This run uses the IHP SG13G2 PDK with a modified .lib file. The gates' delay, capacitance and power values were changed, so the results differ from those of the original IHP SG13G2. The other PDK files (.lef, .gds, wire RC) are unchanged.

<file path="config.mk">
export PLATFORM = ihp-sg13g2
export DESIGN_NAME = mips_mc_ctrl
export DESIGN_NICKNAME = d
export VERILOG_FILES = /design/src/rtl/mips_mc_pkg.sv /design/src/rtl/mips_mc_outdec.sv /design/src/rtl/mips_mc_ctrl.sv
export SDC_FILE = /design/constraint.sdc
export NUM_CORES = 1
export LEC_CHECK = 0
export BUFFER_PORTS_ARGS = -buffer_cell sg13g2_buf_2
export CORE_MARGIN = 30
export CORE_UTILIZATION = 60
export CTS_CLUSTER_SIZE = 5
export DETAILED_ROUTE_END_ITERATION = 16
export GPL_ROUTABILITY_DRIVEN = 0
export LIB_FILES = /design/modified/sg13g2_stdcell_typ_1p20V_25C.lib
export PLACE_DENSITY = 0.84
export SYNTH_ARGS = -nofsm -noshare
export SYNTH_HDL_FRONTEND = slang
export SYNTH_SLANG_ARGS = --single-unit
</file>
<file path="constraint.sdc">
create_clock -name clk -period 3.1 [get_ports clk]
set_clock_uncertainty 0.1 [all_clocks]
set_input_delay 0.465 -clock clk [delete_from_list [all_inputs] [get_ports clk]]
set_output_delay 0.465 -clock clk [all_outputs]
set_load 0.005 [all_outputs]
</file>
<file path="src/rtl/mips_mc_pkg.sv">
// Shared types and encodings for the multicycle MIPS control unit.
package mips_mc_pkg;

  localparam int unsigned OP_W = 6;

  typedef enum logic [3:0] {
    FETCH, DECODE, MEMADR, MEMRD, MEMWB, MEMWR,
    EXEC, ALUWB, BRANCH, JUMP, ADDIEX, ADDIWB
  } state_t;

  localparam logic [OP_W-1:0] OP_RTYPE = 6'b000000;
  localparam logic [OP_W-1:0] OP_LW    = 6'b100011;
  localparam logic [OP_W-1:0] OP_SW    = 6'b101011;
  localparam logic [OP_W-1:0] OP_BEQ   = 6'b000100;
  localparam logic [OP_W-1:0] OP_J     = 6'b000010;
  localparam logic [OP_W-1:0] OP_ADDI  = 6'b001000;

  localparam logic [1:0] ALU_ADD   = 2'b00;
  localparam logic [1:0] ALU_SUB   = 2'b01;
  localparam logic [1:0] ALU_FUNCT = 2'b10;

  localparam logic [1:0] SRCB_B       = 2'b00;
  localparam logic [1:0] SRCB_4       = 2'b01;
  localparam logic [1:0] SRCB_IMM     = 2'b10;
  localparam logic [1:0] SRCB_IMM_SH2 = 2'b11;

  localparam logic [1:0] PCSRC_ALU    = 2'b00;
  localparam logic [1:0] PCSRC_ALUOUT = 2'b01;
  localparam logic [1:0] PCSRC_JUMP   = 2'b10;

  typedef struct packed {
    logic       mem_read;
    logic       mem_write;
    logic       iord;
    logic       ir_write;
    logic       pc_write;
    logic       pc_write_cond;
    logic       reg_write;
    logic       reg_dst;
    logic       mem_to_reg;
    logic       alu_src_a;
    logic [1:0] alu_src_b;
    logic [1:0] alu_op;
    logic [1:0] pc_source;
  } ctrl_t;

endpackage

</file>
<file path="src/rtl/mips_mc_outdec.sv">
// Control-word decode from the current FSM state, qualified by run/mem_ready in FETCH.
module mips_mc_outdec
  import mips_mc_pkg::*;
(
  input  state_t state,
  input  logic   run,
  input  logic   mem_ready,
  output ctrl_t  ctrl_c
);

  always_comb begin
    ctrl_c = '0;
    case (state)
      FETCH: begin
        ctrl_c.mem_read  = run;
        ctrl_c.alu_src_b = SRCB_4;
        ctrl_c.alu_op    = ALU_ADD;
        ctrl_c.pc_source = PCSRC_ALU;
        ctrl_c.ir_write  = run && mem_ready;
        ctrl_c.pc_write  = run && mem_ready;
      end
      DECODE: begin
        // Branch target precomputed into ALUOut while the opcode decodes.
        ctrl_c.alu_src_b = SRCB_IMM_SH2;
        ctrl_c.alu_op    = ALU_ADD;
      end
      MEMADR, ADDIEX: begin
        ctrl_c.alu_src_a = 1'b1;
        ctrl_c.alu_src_b = SRCB_IMM;
        ctrl_c.alu_op    = ALU_ADD;
      end
      MEMRD: begin
        ctrl_c.mem_read = 1'b1;
        ctrl_c.iord     = 1'b1;
      end
      MEMWB: begin
        ctrl_c.reg_write  = 1'b1;
        ctrl_c.mem_to_reg = 1'b1;
      end
      MEMWR: begin
        ctrl_c.mem_write = 1'b1;
        ctrl_c.iord      = 1'b1;
      end
      EXEC: begin
        ctrl_c.alu_src_a = 1'b1;
        ctrl_c.alu_src_b = SRCB_B;
        ctrl_c.alu_op    = ALU_FUNCT;
      end
      ALUWB: begin
        ctrl_c.reg_write = 1'b1;
        ctrl_c.reg_dst   = 1'b1;
      end
      BRANCH: begin
        ctrl_c.alu_src_a     = 1'b1;
        ctrl_c.alu_src_b     = SRCB_B;
        ctrl_c.alu_op        = ALU_SUB;
        ctrl_c.pc_write_cond = 1'b1;
        ctrl_c.pc_source     = PCSRC_ALUOUT;
      end
      JUMP: begin
        ctrl_c.pc_write  = 1'b1;
        ctrl_c.pc_source = PCSRC_JUMP;
      end
      ADDIWB: begin
        ctrl_c.reg_write = 1'b1;
      end
      default: ;
    endcase
  end

endmodule

</file>
<file path="src/rtl/mips_mc_ctrl.sv">
// Multicycle MIPS control FSM: state register, next-state logic and retired-instruction counter.
module mips_mc_ctrl
  import mips_mc_pkg::*;
#(
  parameter int unsigned CNT_W = 32
) (
  input  logic             clk,
  input  logic             rst,
  input  logic             run,
  input  logic [OP_W-1:0]  opcode,
  input  logic             mem_ready,
  output logic             mem_read,
  output logic             mem_write,
  output logic             iord,
  output logic             ir_write,
  output logic             pc_write,
  output logic             pc_write_cond,
  output logic             reg_write,
  output logic             reg_dst,
  output logic             mem_to_reg,
  output logic             alu_src_a,
  output logic [1:0]       alu_src_b,
  output logic [1:0]       alu_op,
  output logic [1:0]       pc_source,
  output logic             retire,
  output logic             illegal_op,
  output logic [CNT_W-1:0] instr_count
);

  state_t           state_q, state_d;
  logic             is_sw_q;
  logic [CNT_W-1:0] count_q;
  logic             retire_c, illegal_c;
  ctrl_t            ctrl_c, ctrl;

  mips_mc_outdec u_outdec (
    .state     (state_q),
    .run       (run),
    .mem_ready (mem_ready),
    .ctrl_c    (ctrl_c)
  );

  // lw/sw choice is latched in DECODE so the opcode is only looked at there.
  always_ff @(posedge clk) begin
    if (rst) begin
      state_q <= FETCH;
      is_sw_q <= 1'b0;
      count_q <= '0;
    end else begin
      state_q <= state_d;
      if (state_q == DECODE) is_sw_q <= (opcode == OP_SW);
      if (retire_c) count_q <= count_q + CNT_W'(1);
    end
  end

  always_comb begin
    state_d   = state_q;
    retire_c  = 1'b0;
    illegal_c = 1'b0;
    case (state_q)
      FETCH:  if (run && mem_ready) state_d = DECODE;
      DECODE: begin
        case (opcode)
          OP_LW, OP_SW: state_d = MEMADR;
          OP_RTYPE:     state_d = EXEC;
          OP_BEQ:       state_d = BRANCH;
          OP_J:         state_d = JUMP;
          OP_ADDI:      state_d = ADDIEX;
          default: begin
            state_d   = FETCH;
            illegal_c = 1'b1;
          end
        endcase
      end
      MEMADR: state_d = is_sw_q ? MEMWR : MEMRD;
      MEMRD:  if (mem_ready) state_d = MEMWB;
      MEMWR: begin
        if (mem_ready) begin
          retire_c = 1'b1;
          state_d  = FETCH;
        end
      end
      EXEC:   state_d = ALUWB;
      ADDIEX: state_d = ADDIWB;
      MEMWB, ALUWB, BRANCH, JUMP, ADDIWB: begin
        retire_c = 1'b1;
        state_d  = FETCH;
      end
      default: state_d = FETCH;
    endcase
  end

  assign ctrl          = rst ? '0 : ctrl_c;
  assign mem_read      = ctrl.mem_read;
  assign mem_write     = ctrl.mem_write;
  assign iord          = ctrl.iord;
  assign ir_write      = ctrl.ir_write;
  assign pc_write      = ctrl.pc_write;
  assign pc_write_cond = ctrl.pc_write_cond;
  assign reg_write     = ctrl.reg_write;
  assign reg_dst       = ctrl.reg_dst;
  assign mem_to_reg    = ctrl.mem_to_reg;
  assign alu_src_a     = ctrl.alu_src_a;
  assign alu_src_b     = ctrl.alu_src_b;
  assign alu_op        = ctrl.alu_op;
  assign pc_source     = ctrl.pc_source;
  assign retire        = !rst && retire_c;
  assign illegal_op    = !rst && illegal_c;
  assign instr_count   = rst ? '0 : count_q;

endmodule

</file>
<file path="ihp-sg13g2_excerpts/config.mk">
# From ihp-sg13g2/config.mk (excerpt)
# The design's config.mk overrides what is set with ?=.
export DONT_USE_CELLS += \
sg13g2_lgcp_1 \
sg13g2_sighold \
sg13g2_slgcp_1 \
sg13g2_dfrbp_2
export CORE_MARGIN ?= 17.5
export PLACE_DENSITY ?= 0.65
export MIN_ROUTING_LAYER    ?= Metal2
export MAX_ROUTING_LAYER    ?= Metal5
</file>
<file path="ihp-sg13g2_excerpts/tech.lef">
# From ihp-sg13g2/lef/sg13g2_tech.lef (excerpt)
LAYER Metal2
  TYPE ROUTING ;
  DIRECTION VERTICAL ;
  PITCH 0.48 ;
  WIDTH 0.20 ;
END Metal2
LAYER Metal3
  TYPE ROUTING ;
  DIRECTION HORIZONTAL ;
  PITCH 0.42 ;
  WIDTH 0.20 ;
END Metal3
LAYER Metal4
  TYPE ROUTING ;
  DIRECTION VERTICAL ;
  PITCH 0.48 ;
  WIDTH 0.20 ;
END Metal4
LAYER Metal5
  TYPE ROUTING ;
  DIRECTION HORIZONTAL ;
  PITCH 0.42 ;
  WIDTH 0.20 ;
END Metal5
# From ihp-sg13g2/lef/sg13g2_stdcell.lef (excerpt)
SITE CoreSite
  CLASS CORE ;
  SIZE 0.48 BY 3.78 ;
END CoreSite
</file>
<file path="ihp-sg13g2_excerpts/setRC.tcl">
# From ihp-sg13g2/setRC.tcl (excerpt)
# Resistance in kohm and capacitance in pF, per um of wire. Final timing uses extracted values instead.
set_layer_rc -layer Metal2 -resistance 2.53519E-03 -capacitance 1.69121E-04
set_layer_rc -layer Metal3 -resistance 1.54329E-03 -capacitance 1.82832E-04
set_layer_rc -layer Metal4 -resistance 6.31424E-04 -capacitance 1.66454E-04
set_layer_rc -layer Metal5 -resistance 6.84051E-04 -capacitance 8.57431E-05
set_wire_rc -signal -resistance 2.07259E-03 -capacitance 1.73072E-04
set_wire_rc -clock -resistance 2.48603E-03 -capacitance 1.44812E-04
</file>
<file path="ihp-sg13g2_excerpts/modified/cells.lib">
/* Modified .lib (not the original IHP SG13G2 values) */
/* Excerpt of the modified library that the flow read. Cells: for some kinds of gate, the type with
   the most instances after synthesis of the first run. It also covers part of the worst setup path
   after layout of the first run. Delay tables are given for some arcs of that path, cut to the rows
   and columns near its slews and loads. The other tables are samples, cut to their first index
   points. Other cells, attributes and tables are omitted. */
/* /design/modified/sg13g2_stdcell_typ_1p20V_25C.lib (modified) */
library (sg13g2_stdcell_typ_1p20V_25C) {
  delay_model : table_lookup;
  capacitive_load_unit (1,pf);
  leakage_power_unit : "1pW";
  time_unit : "1ns";
  voltage_unit : "1V";
  input_threshold_pct_fall : 50;
  input_threshold_pct_rise : 50;
  nom_voltage : 1.2;
  output_threshold_pct_fall : 50;
  output_threshold_pct_rise : 50;
  slew_lower_threshold_pct_fall : 20;
  slew_lower_threshold_pct_rise : 20;
  slew_upper_threshold_pct_fall : 80;
  slew_upper_threshold_pct_rise : 80;
  power_lut_template (POWER_7x7ds1) {
    variable_1 : input_transition_time;
    variable_2 : total_output_net_capacitance;
  }
  lu_table_template (TIMING_DELAY_7x7ds1) {
    variable_1 : input_net_transition;
    variable_2 : total_output_net_capacitance;
  }
  power_lut_template (passive_POWER_7x1ds1) {
    variable_1 : input_transition_time;
  }
  cell (sg13g2_a21oi_1) {
    area : 9.072;
    cell_leakage_power : 174.005;
    pin (Y) {
      direction : "output";
      function : "!((A1*A2)+B1)";
      timing () {
        related_pin : "A1";
        timing_sense : negative_unate;
        timing_type : combinational;
        cell_rise (TIMING_DELAY_7x7ds1) {
          index_1 ("0.0186, 0.0966");
          index_2 ("0.001, 0.0234");
          values ( \
            "0.0384664, 0.146536", \
            "0.0595712, 0.173153" \
          );
        }
      }
    }
    pin (A1) {
      direction : "input";
      capacitance : 0.00337559;
    }
    pin (A2) {
      direction : "input";
      capacitance : 0.00341543;
    }
    pin (B1) {
      direction : "input";
      capacitance : 0.00322368;
    }
  }
  cell (sg13g2_and2_1) {
    area : 9.072;
    cell_leakage_power : 202.287;
    pin (X) {
      direction : "output";
      function : "(A*B)";
      timing () {
        related_pin : "A";
        timing_sense : positive_unate;
        timing_type : combinational;
        cell_rise (TIMING_DELAY_7x7ds1) {
          index_1 ("0.0186, 0.0966");
          index_2 ("0.001, 0.0234, 0.039");
          values ( \
            "0.0822089, 0.167502, 0.221693", \
            "0.122124, 0.208624, 0.262721" \
          );
        }
      }
    }
    pin (A) {
      direction : "input";
      capacitance : 0.00244086;
    }
    pin (B) {
      direction : "input";
      capacitance : 0.00243468;
    }
  }
  cell (sg13g2_buf_1) {
    area : 7.2576;
    cell_leakage_power : 163.269;
    pin (X) {
      direction : "output";
      function : "A";
    }
    pin (A) {
      direction : "input";
      capacitance : 0.00276134;
    }
  }
  cell (sg13g2_buf_2) {
    area : 9.072;
    pin (X) {
      direction : "output";
      function : "A";
      timing () {
        related_pin : "A";
        timing_sense : positive_unate;
        timing_type : combinational;
        cell_rise (TIMING_DELAY_7x7ds1) {
          index_1 ("0.0186, 0.0966");
          index_2 ("0.001, 0.0468");
          values ( \
            "0.0560683, 0.126202", \
            "0.0935084, 0.164723" \
          );
        }
      }
    }
    pin (A) {
      direction : "input";
      capacitance : 0.0031955;
    }
  }
  cell (sg13g2_dfrbpq_1) {
    area : 48.9888;
    cell_leakage_power : 714.722;
    pin (Q) {
      direction : "output";
      function : "IQ";
      timing () {
        related_pin : "CLK";
        timing_sense : non_unate;
        timing_type : rising_edge;
        cell_fall (TIMING_DELAY_7x7ds1) {
          index_1 ("0.0186, 0.0966");
          index_2 ("0.0234, 0.039");
          values ( \
            "0.238395, 0.277853", \
            "0.281412, 0.321027" \
          );
        }
      }
    }
    pin (CLK) {
      direction : "input";
      capacitance : 0.0025758;
      internal_power () {
        rise_power (passive_POWER_7x1ds1) {
          index_1 ("0.0186, 0.0966, 0.174");
          values ( \
            "0.012041, 0.0116199, 0.0116487" \
          );
        }
      }
    }
    pin (D) {
      direction : "input";
      capacitance : 0.00132025;
    }
    pin (RESET_B) {
      direction : "input";
      capacitance : 0.00473059;
    }
    ff (IQ,IQN) {
      clear : "RESET_B'";
      clocked_on : "CLK";
      next_state : "D";
    }
  }
  cell (sg13g2_inv_1) {
    area : 5.4432;
    cell_leakage_power : 140.497;
    pin (Y) {
      direction : "output";
      function : "!(A)";
      timing () {
        related_pin : "A";
        timing_sense : negative_unate;
        timing_type : combinational;
        cell_rise (TIMING_DELAY_7x7ds1) {
          index_1 ("0.0966, 0.174, 0.3294");
          index_2 ("0.001, 0.0234");
          values ( \
            "0.0438167, 0.140117", \
            "0.0544052, 0.177133", \
            "0.067595, 0.234396" \
          );
        }
      }
    }
    pin (A) {
      direction : "input";
      capacitance : 0.00335492;
    }
  }
  cell (sg13g2_mux2_1) {
    area : 18.144;
    cell_leakage_power : 581.36;
    pin (X) {
      direction : "output";
      function : "(!S*A0)+(S*A1)";
      timing () {
        related_pin : "A0";
        timing_sense : positive_unate;
        timing_type : combinational;
        cell_rise (TIMING_DELAY_7x7ds1) {
          index_1 ("0.0186, 0.0966, 0.174");
          index_2 ("0.001, 0.0234");
          values ( \
            "0.108867, 0.206182", \
            "0.157805, 0.255578", \
            "0.191107, 0.290111" \
          );
        }
      }
    }
    pin (A0) {
      direction : "input";
      capacitance : 0.00294738;
    }
    pin (A1) {
      direction : "input";
      capacitance : 0.00305769;
    }
    pin (S) {
      direction : "input";
      capacitance : 0.00535333;
    }
  }
  cell (sg13g2_nand2_1) {
    area : 7.2576;
    pin (Y) {
      direction : "output";
      function : "!(A*B)";
      timing () {
        related_pin : "B";
        timing_sense : negative_unate;
        timing_type : combinational;
        cell_fall (TIMING_DELAY_7x7ds1) {
          index_1 ("0.0186, 0.0966, 0.174");
          index_2 ("0.0234, 0.039");
          values ( \
            "0.117921, 0.17651", \
            "0.151855, 0.211166", \
            "0.18065, 0.242882" \
          );
        }
      }
    }
    pin (A) {
      direction : "input";
      capacitance : 0.00380943;
    }
    pin (B) {
      direction : "input";
      capacitance : 0.00393112;
    }
  }
  cell (sg13g2_nand4_1) {
    area : 10.8864;
    cell_leakage_power : 134.611;
    pin (Y) {
      direction : "output";
      function : "!(A*B*C*D)";
      internal_power () {
        related_pin : "D";
        rise_power (POWER_7x7ds1) {
          index_1 ("0.0186, 0.0966, 0.174");
          index_2 ("0.001, 0.0234");
          values ( \
            "0.00239979, 0.00236124", \
            "0.00219189, 0.0022757", \
            "0.00221516, 0.00221847" \
          );
        }
      }
    }
    pin (A) {
      direction : "input";
      capacitance : 0.00378976;
    }
    pin (B) {
      direction : "input";
      capacitance : 0.00397365;
    }
    pin (C) {
      direction : "input";
      capacitance : 0.00399837;
    }
    pin (D) {
      direction : "input";
      capacitance : 0.00395913;
    }
  }
  cell (sg13g2_nor2b_1) {
    area : 9.072;
    cell_leakage_power : 244.885;
    pin (Y) {
      direction : "output";
      function : "!(A+!B_N)";
      internal_power () {
        related_pin : "B_N";
        rise_power (POWER_7x7ds1) {
          index_1 ("0.0186, 0.0966, 0.174");
          index_2 ("0.001, 0.0234");
          values ( \
            "0.00536998, 0.00557584", \
            "0.00524736, 0.00551086", \
            "0.00520632, 0.00544833" \
          );
        }
      }
    }
    pin (A) {
      direction : "input";
      capacitance : 0.00356665;
    }
    pin (B_N) {
      direction : "input";
      capacitance : 0.00276443;
    }
  }
  cell (sg13g2_nor3_1) {
    area : 9.072;
    pin (Y) {
      direction : "output";
      function : "!(A+B+C)";
      timing () {
        related_pin : "A";
        timing_sense : negative_unate;
        timing_type : combinational;
        cell_rise (TIMING_DELAY_7x7ds1) {
          index_1 ("0.0186, 0.0966");
          index_2 ("0.001, 0.0234, 0.039");
          values ( \
            "0.0598779, 0.21497, 0.321471", \
            "0.0798252, 0.236328, 0.343163" \
          );
        }
      }
    }
    pin (A) {
      direction : "input";
      capacitance : 0.0036734;
    }
    pin (B) {
      direction : "input";
      capacitance : 0.00368716;
    }
    pin (C) {
      direction : "input";
      capacitance : 0.00353649;
    }
  }
  cell (sg13g2_o21ai_1) {
    area : 9.072;
    cell_leakage_power : 168.431;
    pin (Y) {
      direction : "output";
      function : "!((A1+A2)*B1)";
      timing () {
        related_pin : "A1";
        timing_sense : negative_unate;
        timing_type : combinational;
        cell_rise (TIMING_DELAY_7x7ds1) {
          index_1 ("0.0186, 0.0966, 0.174");
          index_2 ("0.001, 0.0234, 0.039");
          values ( \
            "0.0695152, 0.232572, 0.344223", \
            "0.0991622, 0.266273, 0.378219", \
            "0.118439, 0.295116, 0.407471" \
          );
        }
      }
    }
    pin (A1) {
      direction : "input";
      capacitance : 0.00445045;
    }
    pin (A2) {
      direction : "input";
      capacitance : 0.00440959;
    }
    pin (B1) {
      direction : "input";
      capacitance : 0.00423671;
    }
  }
  cell (sg13g2_or2_1) {
    area : 9.072;
    cell_leakage_power : 252.769;
    pin (X) {
      direction : "output";
      function : "(A+B)";
    }
    pin (A) {
      direction : "input";
      capacitance : 0.00323406;
    }
    pin (B) {
      direction : "input";
      capacitance : 0.00300923;
    }
  }
  cell (sg13g2_or3_1) {
    area : 12.7008;
    pin (X) {
      direction : "output";
      function : "(A+B+C)";
      timing () {
        related_pin : "A";
        timing_sense : positive_unate;
        timing_type : combinational;
        cell_fall (TIMING_DELAY_7x7ds1) {
          index_1 ("0.0966, 0.174, 0.3294, 0.6408");
          index_2 ("0.001, 0.0234");
          values ( \
            "0.201566, 0.296191", \
            "0.225322, 0.321437", \
            "0.260344, 0.360521", \
            "0.30778, 0.415981" \
          );
        }
      }
    }
    pin (A) {
      direction : "input";
      capacitance : 0.00339844;
    }
    pin (B) {
      direction : "input";
      capacitance : 0.0033112;
    }
    pin (C) {
      direction : "input";
      capacitance : 0.00314803;
    }
  }
  cell (sg13g2_tiehi) {
    area : 7.2576;
    cell_leakage_power : 114.39;
    pin (L_HI) {
      direction : "output";
      function : "1";
    }
  }
  cell (sg13g2_xnor2_1) {
    area : 14.5152;
    cell_leakage_power : 520.028;
    pin (Y) {
      direction : "output";
      function : "!(A^B)";
      timing () {
        related_pin : "A";
        timing_sense : non_unate;
        timing_type : combinational;
        cell_rise (TIMING_DELAY_7x7ds1) {
          index_1 ("0.0186, 0.0966, 0.174");
          index_2 ("0.001, 0.0234");
          values ( \
            "0.0685391, 0.234883", \
            "0.103242, 0.275415", \
            "0.124799, 0.310422" \
          );
        }
      }
    }
    pin (A) {
      direction : "input";
      capacitance : 0.00640884;
    }
    pin (B) {
      direction : "input";
      capacitance : 0.00580067;
    }
  }
}
</file>
# results with the modified .lib
; ---- Yosys cells after proc, flatten, opt, wreduce, memory -nomap -nowiden
; Index checks and enable logic that the tools add are counted.
[op_classes]
n_eq_ne = 19
mux = 24
n_addsub = 1
n_reduce_logical = 14
[ops]
columns = cell, n
row1 = 4-bit one-hot mux with 5 select lines, 2
row2 = 32-bit by 1-bit adder with 32-bit output (second input constant), 1
row3 = 32-bit two-way mux, 1
row4 = 4-bit one-hot mux with 7 select lines, 1
row5 = 4-bit by 3-bit equality test with 1-bit output (second input constant), 4
row6 = 4-bit equality test (second input constant), 4
row7 = 16-bit two-way mux, 1
row8 = 6-bit equality test (second input constant), 2
row9 = 4-bit two-way mux, 3
row10 = 1-bit two-way mux, 11
row11 = 4-bit by 2-bit equality test with 1-bit output (second input constant), 2
row12 = 6-bit by 2-bit equality test with 1-bit output (second input constant), 1
row13 = 6-bit by 3-bit equality test with 1-bit output (second input constant), 1
row14 = 6-bit by 4-bit equality test with 1-bit output (second input constant), 1
row15 = 6-bit zero test, 1
row16 = 2-bit inequality test (second input constant), 3
row17 = 1-bit one-hot mux with 2 select lines, 3
row18 = 2-bit OR reduction, 3
row19 = 6-bit OR reduction, 1
row20 = 5-bit OR reduction, 1
row21 = 4-bit by 1-bit equality test with 1-bit output (second input constant), 1
row22 = 4-bit zero test, 1
row23 = 2-bit one-hot mux with 2 select lines, 1
row24 = 4-bit OR reduction, 1
row25 = 5 further kinds, 7
[totals]
input_bits = 10
reg_bits = 37
output_inout_bits = 50
wordCells = 61

; ---- Logic depth before layout (Yosys ltp)
; Gate-level depths: netlist of the first run.
[depth]
ltp_word = 5
depth_mapped = 7
mapped_depth_nobuf = 5

; ---- By module
; Synthesis of the first run repeated with hierarchy kept, for this count alone.
[hier_totals]
cells_unflattened = 320
hier_area_um2 = 4626.6
[by_module_without_submodules]
columns = mod, seq_area_each_um2, area_each_um2, n_inst, cells_each
row1 = mips_mc_ctrl, 1812.6, 4332.7, 1, 289
row2 = mips_mc_outdec, 0.0, 293.9, 1, 31

; ---- Worst setup path after synthesis of the first run
; No wires, ideal clock.
[synth_path]
kind = input port to output port
from = in rst
to = out retire
arrival_time_ps = 1045
slack_ps = 1490
stages = 4
t_required_ps = 2535
path_buffers = 3
cell_sequence = buf_1 > buf_1 > buf_1 > nor2_1
[synth_between]
elab_chain_cells = 2
[synth_rtl]
columns = element, line
row1 = "start, declared", mips_mc_ctrl.sv:8  ; input logic rst,
row2 = 1-bit zero test, mips_mc_ctrl.sv:107  ; assign retire = !rst && retire_c;
row3 = 1-bit logical AND, mips_mc_ctrl.sv:107
row4 = "end, declared", mips_mc_ctrl.sv:25  ; output logic retire,
; Every way passes these cells.

; ---- Worst setup path in the final report of the first run
[layout_path]
from = reg state_q[1]
to = out illegal_op
[layout_between]
elab_chain_cells = 3
[layout_rtl]
columns = element, line
row1 = "start, declared", mips_mc_ctrl.sv:30  ; state_t state_q, state_d;
row2 = "start signal, assigned", mips_mc_ctrl.sv:50  ; state_q <= state_d;
row3 = 4-bit by 1-bit equality test with 1-bit output, mips_mc_ctrl.sv:60  ; case (state_q)
row4 = 1-bit two-way mux, mips_mc_ctrl.sv:60
row5 = 1-bit logical AND, mips_mc_ctrl.sv:108  ; assign illegal_op = !rst && illegal_c;
row6 = "end, declared", mips_mc_ctrl.sv:26  ; output logic illegal_op,
; Every way passes these cells.

; ---- Use of the excerpt's cells after synthesis of the first run
[synth_cell_usage]
columns = cell, n, area_um2
row1 = dfrbpq_1, 37, 1812.6
row2 = nor2b_1, 36, 326.6
row3 = nand4_1, 22, 239.5
row4 = nor3_1, 20, 181.4
row5 = buf_1, 20, 145.2
row6 = o21ai_1, 18, 163.3
row7 = nand2_1, 14, 101.6
row8 = a21oi_1, 12, 108.9
row9 = mux2_1, 10, 181.4
row10 = xnor2_1, 8, 116.1
row11 = and2_1, 7, 63.5
row12 = or2_1, 7, 63.5
row13 = inv_1, 6, 32.7
row14 = or3_1, 5, 63.5
row15 = buf_2, 5, 45.4
row16 = tiehi, 1, 7.3
row17 = other types (13), 94, 957.9
row18 = total, 322, 4610.3

; ---- Cell delays on the worst setup path of the routed design of the first run
; Loads are pin plus wire capacitance. Wire resistance can move a delay away from a plain table lookup.
[layout_launch]
kind = flip-flop to output port
launch_clock_arrival_ns = 0.2290
[layout_path_arcs]
columns = cell, arc, edge_in_out, input_wire_delay_ns, input_slew_ns, load_cap_pF, arc_delay_ns
row1 = dfrbpq_1, CLK->Q, rise->fall, 0.0000, 0.0419, 0.0261, 0.2578
row2 = buf_1, A->X, fall->fall, 0.0005, 0.0978, 0.0449, 0.1901
row3 = inv_1, A->Y, fall->rise, 0.0007, 0.1439, 0.0219, 0.1548
row4 = nand2_1, B->Y, rise->fall, 0.0002, 0.1353, 0.0314, 0.1971
row5 = or3_1, A->X, fall->fall, 0.0004, 0.1835, 0.0049, 0.2444
row6 = nor3_1, A->Y, fall->rise, 0.0000, 0.0508, 0.0040, 0.0892
row7 = buf_2, A->X, rise->rise, 0.0000, 0.0711, 0.0102, 0.0954
[layout_capture]
arrival_time_ns = 1.4597
t_required_ns = 2.5350
slack_ns = 1.0753

# results with the modified .lib
==> results of run 1 <==
==> power groups by stage <==
stage	sequential (mW)	clock [mW]	combinational, mW
CTS	0.705	0.200	0.0526
detailed placement	0.714	0	0.0524
global route	0.705	0.218	0.0603
floorplan	0.713	0	0.0361
global placement	0.714	0	0.0516
finish	0.705	0.194	0.0540
==> logic make-up (layout without fill, tap and decap cells) <==
kind of cell / count (synthesis) / count (layout) / synth area share (%)
simple gates: 189 / 189 / 38.6
compound gates: 39 / 39 / 8.38
flops: 37 / 37 / 39.3
buf+inv: 32 / 101 / 5.16
xor+xnor: 14 / 14 / 4.41
mux: 10 / 10 / 3.94
other cells: 1 / 37 / 0.157
==> tightest hold or removal path, cell delays in order (launching register included) <==
cell and delay [ns]:
dfrbpq_1 0.23, o21ai_1 0.06, a21oi_1 0.04
==> flip-flops by register name (all words and copies together), names as in the netlist <==
register / count
is_sw_q: 1
count_q: 32
state_q: 4
==> per-stage QoR <==
stage	util [%]	hold WS, ns	instance area (sq um)	power, mW	setup slack, ns
final	72.8	0.268	5530	0.954	1.08
after global routing	72.8	0.289	5530	0.983	0.930
after CTS	72.8	0.261	5530	0.958	1.08
after detailed placement	70.8	0.242	5380	0.766	1.20
after global placement	70.8	0.236	5380	0.765	1.29
after floorplan	-	0.221	4870	0.749	1.49
==> metal layers <==
layer / vias to the layer above / GRT usage [%]
Metal3: 66 / 9.12
Metal5: - / 0
Metal1: 1334 / -
Metal2: 1139 / 16.4
Metal4: 0 / 0
==> layout by cell type (no fill, tap or decap), types with 11 or more instances in the layout <==
master and instances:
buf_2 59, dfrbpq_1 37, tiehi 37, nor2b_1 36, nor2_1 36, buf_1 27
nand4_1 22, nor3_1 20, o21ai_1 18, nand2_1 14, a21oi_1 12, nand3_1 12
nor4_1 11
==> final timing paths <==
| kind | endpoint | slack [ns] | cells past startpoint |
|---|---|---|---|
| hold reg to reg | count_q[22]$_SDFFE_PP0P_ | 0.27 | 2 |
| setup / recovery | illegal_op | 1.08 | 6 |
| hold / removal | count_q[22]$_SDFFE_PP0P_ | 0.27 | 2 |
| setup reg to reg | count_q[31]$_SDFFE_PP0P_ | 1.19 | 7 |
==> final cells by class <==
type                            count  area [sq um]
Clock buffer                       12           152
Fill cell                         361          2070
Inverter                            6          32.7
Multi-Input combinational cell    252          2550
Sequential cell                    37          1810
Tie cell                           37           269
Timing Repair Buffer               83           709
==> out/metrics.csv, run 1 <==
metric,value,unit
synthTopCellsByCount,"dfrbpq_1, nor2_1, nor2b_1, nand4_1",
nWellTaps,0,
cp.arrival,1.46,ns
cts-resized-gates,0,
synthDistinctLibCells,29,
drcViolationCount,0,
dr_wl_metal4,388,microns
initial_core_util,60.7,%
yosysSeqAreaShare,39.3,%
coreArea,7600,sq um
antenna_found_initial,0,
die_w,148,microns
grt_pass1_wl,15400,microns
postRouteAntennaNets,0,
tns,0,ns
maxSlewViolCount,0,
metal2Wirelength,5360,microns
area_growth,19.9,%
hold_buffers,0,
slowest_stage,dfrbpq_1,
synth_seq_cells,37,
hold_start,count_q[22]$_SDFFE_PP0P_,
clk_latency,0.23,ns
syn_avg_cell_area,14.3,sq um
drt_iter0_drc,179,
cellInternalPower,808,uW
power_density,173,nW/um^2
r2r-start,state_q[0]$_SDFFE_PP0P_,
rows,23,
via_count,2539,
setup_viol,0,
yosysMostFrequentCell,dfrbpq_1,
cp-end-kind,output pin,
pin_count,60,
dp.cells,415,
fin_cells,427,
routed_wirelength,9900,microns
wl_per_cell,23.2,microns
cp.buffers_inverters,3,
track_usage,6.17,%
crit_fanout,8,
drv_fanout,0,
min_path_type,flop to flop,
syn_inst,322,
path_clk_slew,0.04,ns
startpoint_type,flop,
netlist_area,4610,sq um
outcome,"finished, final reports clean",
cts_tree,built,
yosysWarnings,1,
dieArea,21800,sq um
synth_largest_area_cell,dfrbpq_1,
top_layer,Metal4,
numPortBuffers,59,
clock-root-buffer,buf_4,
cts_max_level,3,
ir_drop,1.83,mV
pwr-share-clk,20.4,%
ys.flop_type,dfrbpq_1,
grt_max_degree,9,
firstDrtPassIters,4,
wl_metal3,4150,microns
startpoint,state_q[1]$_SDFFE_PP0P_,
die_y,148,microns
cts_buffer_depth,2,
synth_area_leaders,"dfrbpq_1, nor2b_1, nor2_1",
final_nets,436,
antennaDiodeCount,0,
seq_power_share,74.0,%
grt-ovfl-total,0,
p_sw_share,15.2,%
path_delay_family,simple AND/OR/NAND/NOR gates,
worst_pin_slew,0.317,ns
cp_cell_sequence,"buf_1, inv_1, nand2_1, or3_1, nor3_1, buf_2",
synth_top_area_share,39.3,%
p_sw,145,uW
finalCriticalPeriod,2.02,ns
first_global_vias,2414,
critPathKind,flop to output pin,
post-cts-setup-buffers,0,
cap_violations,0,
cts_sinks,37,
slowest_delay,0.26,ns
drive_gt1_share,16.4,%
combPwrFrac,5.7,%
dp_hpwl,8090,microns
finalHoldViolations,0,
slew_headroom,87.3,%
numCtsBuffers,9,
fmax,494,MHz
avgViaCountPerCell,5.95,
fin_crit_sh,65.3,%
rsz0062_at_grt,false,
leakagePower,282,nW
crit_required,2.53,ns
Power figures use the tool's default switching activity.
==> run 2: changes to the inputs <==
CORE_UTILIZATION = 56   (was 60)
PLACE_DENSITY = 0.79   (was 0.84)
clock period = 2 ns   (was 3.1 ns; I/O delays follow)
# results with the modified .lib
==> run 2 against run 1 <==
Clock power up 61%. Critical path depth unchanged. Combinational power grew 55%. Via count fell by 0.35%. Count of clock-buffer cells in the layout is the same. Register-to-register slack got worse by 0.84 ns. Sequential share of layout area decreased by 0.11 points. Utilization down 2.1 points. Critical path type unchanged.
==> out/metrics.csv, run 2 (synthesis gave the netlist of run 1 again) <==
metric,value,unit,change
rsz0062_at_grt,false,,unchanged
ir_drop,3.55,mV,was 1.83 mV
grt_max_degree,9,,unchanged
startpoint_type,flop,,unchanged
min_path_type,primary input to flop,,was flop to flop
cts-resized-gates,0,,unchanged
hold_buffers,0,,unchanged
antennaDiodeCount,0,,unchanged
dpl_worst_slack,0.367,ns,was 1.20 ns
setup_viol,0,,unchanged
crit_fanout,8,,unchanged
slowest_stage,dfrbpq_1,,unchanged
worst_pin_slew,0.335,ns,was 0.317 ns
path_delay_family,buffers and inverters,,was simple AND/OR/NAND/NOR gates
avgViaCountPerCell,5.90,,was 5.95
tns,0,ns,unchanged
dp_hpwl,8100,microns,was 8090 microns
largest_register_ffs,32,,unchanged
outcome,"finished, final reports clean",,unchanged
cts_buffer_depth,2,,unchanged
crit_required,1.60,ns,was 2.53 ns
final_cell_mix,"buf_2, dfrbpq_1, tiehi",,unchanged
track_usage,6.10,%,was 6.17%
cts_tree,built,,unchanged
layout_commonest_cell,buf_2,,unchanged
postRouteAntennaNets,0,,unchanged
path_clk_slew,0.04,ns,about the same
setup_slack,0.230,ns,was 1.08 ns
numCtsBuffers,9,,unchanged
slowest_delay,0.29,ns,was 0.26 ns
power.total,1.49,mW,was 954 uW
cp.arrival,1.37,ns,was 1.46 ns
drcViolationCount,0,,unchanged
clock-root-buffer,buf_4,,unchanged
fin_crit_sh,88.5,%,
die_w,151,microns,was 148 microns
leakagePower,297,nW,was 282 nW
fin_cells,429,,was 427
antenna_found_initial,0,,unchanged
critPathKind,flop to output pin,,unchanged
clk_latency,0.23,ns,about the same
finalCriticalPeriod,1.77,ns,
cp-end-kind,output pin,,unchanged
drt_iter0_drc,198,,was 179
cts_max_level,3,,unchanged
routed_wirelength,10000,microns,was 9900 microns
drive_gt1_share,16.8,%,was 16.4%
slew_headroom,86.7,%,was 87.3%
rows,23,,unchanged
first_global_vias,2547,,was 2414
initial_core_util,58.8,%,was 60.7%
fmax,565,MHz,
dieArea,22700,sq um,was 21800 sq um
finalHoldViolations,0,,unchanged
cts_sinks,37,,unchanged
cp.depth,6,,unchanged
pin_count,60,,unchanged
area_growth,20.3,%,was 19.9%
worstRegToRegCells,7,,unchanged
drv_fanout,0,,unchanged
power_density,268,nW/um^2,was 173 nW/um^2
numPortBuffers,59,,unchanged
via_count,2530,,was 2539
die_y,151,microns,was 148 microns
nWellTaps,0,,unchanged
cp_cell_sequence,"buf_1, buf_1, nand2b_1, or2_1, a21oi_1, buf_2",,"was buf_1, inv_1, nand2_1, or3_1, nor3_1, buf_2"
cap_violations,0,,unchanged
maxSlewViolCount,0,,unchanged
wl_per_cell,23.4,microns,was 23.2 microns
top_regs,"count_q x32, state_q x4, is_sw_q x1",,unchanged
hold_depth,3,,was 2
firstDrtPassIters,5,,was 4
dp.cells,417,,was 415
cp.buffers_inverters,3,,unchanged
post-cts-setup-buffers,0,,unchanged
path_common_cell,buf_1,,
grt-ovfl-total,0,,unchanged
final_nets,438,,was 436
grt_pass1_wl,15600,microns,was 15400 microns
coreArea,7850,sq um,was 7600 sq um
regMostFlops,count_q,,unchanged
==> run 2: cell count changes in the layout (fill, tap and decap cells not counted) <==
cell | previous run | this run
buf_2 | 59 | 61
==> run 2: layout make-up <==
type,count,area (sq um)
Multi-Input combinational cell,252,2550
Fill cell,431,2300
Sequential cell,37,1810
Clock buffer,12,152
Tie cell,37,269
Timing Repair Buffer,85,728
Inverter,6,32.7
==> run 2: tightest hold or removal path, stage by stage <==
cell and delay, ns:
buf_2 0.09, nand4_1 0.05, a21oi_1 0.04
==> run 2: final timing paths <==
path                            startpoint                        to  slack, ns
setup / recovery   state_q[3]$_SDFFE_PP0P_                 reg_write       0.23
hold / removal                   opcode[3]      is_sw_q$_SDFFE_PP0P_       0.18
setup reg to reg   count_q[2]$_SDFFE_PP0P_  count_q[26]$_SDFFE_PP0P_       0.35
hold reg to reg   count_q[31]$_SDFFE_PP0P_  count_q[31]$_SDFFE_PP0P_       0.25
==> run 2: per-stage QoR <==
step | hold WS, ns | instance area (sq um) | utilization (%)
finish | 0.181 | 5550 | 70.7
global route | 0.175 | 5550 | 70.7
CTS | 0.169 | 5550 | 70.7
detailed placement | 0.249 | 5390 | 68.8
global placement | 0.246 | 5390 | 68.8
floorplan | 0.221 | 4870 | -
==> run 2: where the power goes <==
| part | internal [mW] | total, mW | switching (mW) |
|---|---|---|---|
| logic | 0.0256 | 0.0836 | 0.0579 |
| clock network | 0.136 | 0.312 | 0.176 |
| registers | 1.09 | 1.09 | 0.00203 |
==> run 2: layer usage <==
metal | up-vias | track usage (%) | wire length (microns)
Metal4 | 0 | 0 | 210
Metal1 | 1336 | - | -
Metal5 | - | 0 | 0
Metal2 | 1136 | 16.0 | 5740
Metal3 | 58 | 9.18 | 4080
==> run 3: changes to the inputs <==
clock period = 1.9 ns   (was 2 ns; I/O delays follow)
# results with the modified .lib
==> run 3 against run 2 <==
Global-route usage hardly changed. Sequential share of layout area is 0.096 points lower. Clock power is 3% higher. Largest cell class unchanged. Flip-flop and latch count stayed put. Sequential power is 6% higher. Utilization is 0.21 points higher. Critical path type unchanged. Critical endpoint is now pc_write. Power is 4.9% higher. Register-to-register slack worse by 0.07 ns. Count of clock-buffer cells in the layout stayed put.
==> out/metrics.csv, run 3 (synthesis gave the netlist of run 1 again) <==
metric,value,unit,change
outcome,"finished, final reports clean",,unchanged
routed_wirelength,10200,microns,was 10000 microns
cts_tree,built,,unchanged
grt_max_degree,9,,unchanged
post-cts-setup-buffers,0,,unchanged
numPortBuffers,59,,unchanged
clock-root-buffer,buf_4,,unchanged
antenna_found_initial,0,,unchanged
dp_hpwl,8380,microns,was 8100 microns
pin_count,60,,unchanged
area_growth,20.7,%,was 20.3%
regMostFlops,count_q,,unchanged
coreArea,7850,sq um,unchanged
cts_max_level,3,,unchanged
final_core_util,70.9,%,was 70.7%
cts-resized-gates,0,,unchanged
hold_buffers,0,,unchanged
drcViolationCount,0,,unchanged
cp.arrival,1.35,ns,was 1.37 ns
drt_iter0_drc,212,,was 198
r2r-start,count_q[2]$_SDFFE_PP0P_,,unchanged
drive_gt1_share,16.9,%,was 16.8%
startpoint_type,flop,,unchanged
fin_crit_sh,91.5,%,
grt_pass1_wl,15400,microns,was 15600 microns
nWellTaps,0,,unchanged
drv_fanout,0,,unchanged
setup_viol,0,,unchanged
layout_commonest_cell,buf_2,,unchanged
ir_drop,2.16,mV,was 3.55 mV
clk_latency,0.24,ns,was 0.23 ns
hold_depth,3,,unchanged
wl_per_cell,23.6,microns,was 23.4 microns
first_global_vias,2438,,was 2547
firstDrtPassIters,4,,was 5
cts_buffer_depth,2,,unchanged
initial_core_util,58.8,%,unchanged
worstHoldEndpoint,is_sw_q$_SDFFE_PP0P_,,unchanged
holdWs,0.172,ns,was 0.181 ns
rrSetupSlack,0.28,ns,was 0.35 ns
rsz0062_at_grt,false,,unchanged
crit_fanout,8,,unchanged
finalHoldViolations,0,,unchanged
cap_violations,0,,unchanged
leakagePower,295,nW,was 297 nW
final_nets,440,,was 438
avgViaCountPerCell,5.83,,was 5.90
tns,0,ns,unchanged
rows,23,,unchanged
track_usage,6.14,%,was 6.10%
grt-ovfl-total,0,,unchanged
slew_headroom,87.3,%,was 86.7%
r2r_end,count_q[26]$_SDFFE_PP0P_,,unchanged
maxSlewViolCount,0,,unchanged
via_count,2511,,was 2530
numCtsBuffers,9,,unchanged
largest_register_ffs,32,,unchanged
antennaDiodeCount,0,,unchanged
cp-end-kind,output pin,,unchanged
postRouteAntennaNets,0,,unchanged
top_regs,"count_q x32, state_q x4, is_sw_q x1",,unchanged
crit_required,1.51,ns,was 1.60 ns
die_y,151,microns,unchanged
power_density,281,nW/um^2,was 268 nW/um^2
cts_sinks,37,,unchanged
hold_start,opcode[3],,unchanged
worstRegToRegCells,6,,was 7
min_path_type,primary input to flop,,unchanged
die_w,151,microns,unchanged
path_clk_slew,0.05,ns,was 0.04 ns
fillers,419,,was 431
finalCriticalPeriod,1.74,ns,
worst_pin_slew,0.319,ns,was 0.335 ns
fmax,575,MHz,
final_cell_mix,"buf_2, dfrbpq_1, tiehi",,unchanged
dieArea,22700,sq um,unchanged
critPathKind,flop to output pin,,unchanged
[run 3: worst max-delay path by stage]
stage / startpoint / endpoint / slack, ns
after floorplan: count_q[10]$_SDFFE_PP0P_ / count_q[26]$_SDFFE_PP0P_ / 0.46
after global placement: count_q[20]$_SDFFE_PP0P_ / count_q[30]$_SDFFE_PP0P_ / 0.33
after detailed placement: count_q[2]$_SDFFE_PP0P_ / count_q[26]$_SDFFE_PP0P_ / 0.31
after CTS: state_q[2]$_SDFFE_PP0P_ / pc_write / 0.15
after global routing: state_q[2]$_SDFFE_PP0P_ / pc_write / 0.03
final: state_q[2]$_SDFFE_PP0P_ / pc_write / 0.16
[run 3: final cells by class]
cell class | instances | area [sq um] | share of cell area (%)
sequential | 37 | 1810 | 32.6
timing repair buffer | 87 | 744 | 13.4
clock buffer | 12 | 152 | 2.74
inverter | 6 | 32.7 | 0.587
multi-input combinational | 252 | 2550 | 45.9
tie | 37 | 269 | 4.83
[run 3: power by group]
part | internal (mW) | total (mW) | switching (mW)
Combinational | 0.0274 | 0.0892 | 0.0618
Sequential | 1.15 | 1.15 | 0.00216
Clock | 0.143 | 0.322 | 0.179
Total | 1.32 | 1.56 | 0.243
[run 3: layer usage]
layer	track usage, %	vias to the layer above	share of wire, %	wire length [microns]
Metal1	-	1337	-	-
Metal4	0	0	1.9	196
Metal2	16.9	1117	59	5960
Metal3	8.64	57	40	4020
Metal5	0	-	0	0
[run 3: per-stage QoR]
step / cell area, sq um / std cells / total power, mW / worst slack [ns]
3_5_place_dp: 5410 / 419 / 1.25 / 0.314
6_report: 5560 / 431 / 1.56 / 0.162
3_3_place_gp: 5410 / 419 / 1.25 / 0.334
4_1_cts: 5560 / 431 / 1.57 / 0.147
5_1_grt: 5560 / 431 / 1.61 / 0.0277
2_1_floorplan: 4870 / 358 / 1.22 / 0.455
[run 3: worst max-delay path, cell delays in order, from the launching register on]
cell	delay (ns)
dfrbpq_1	0.26
buf_2	0.14
buf_2	0.12
or2_1	0.19
nor4_1	0.17
or2_1	0.15
buf_2	0.08
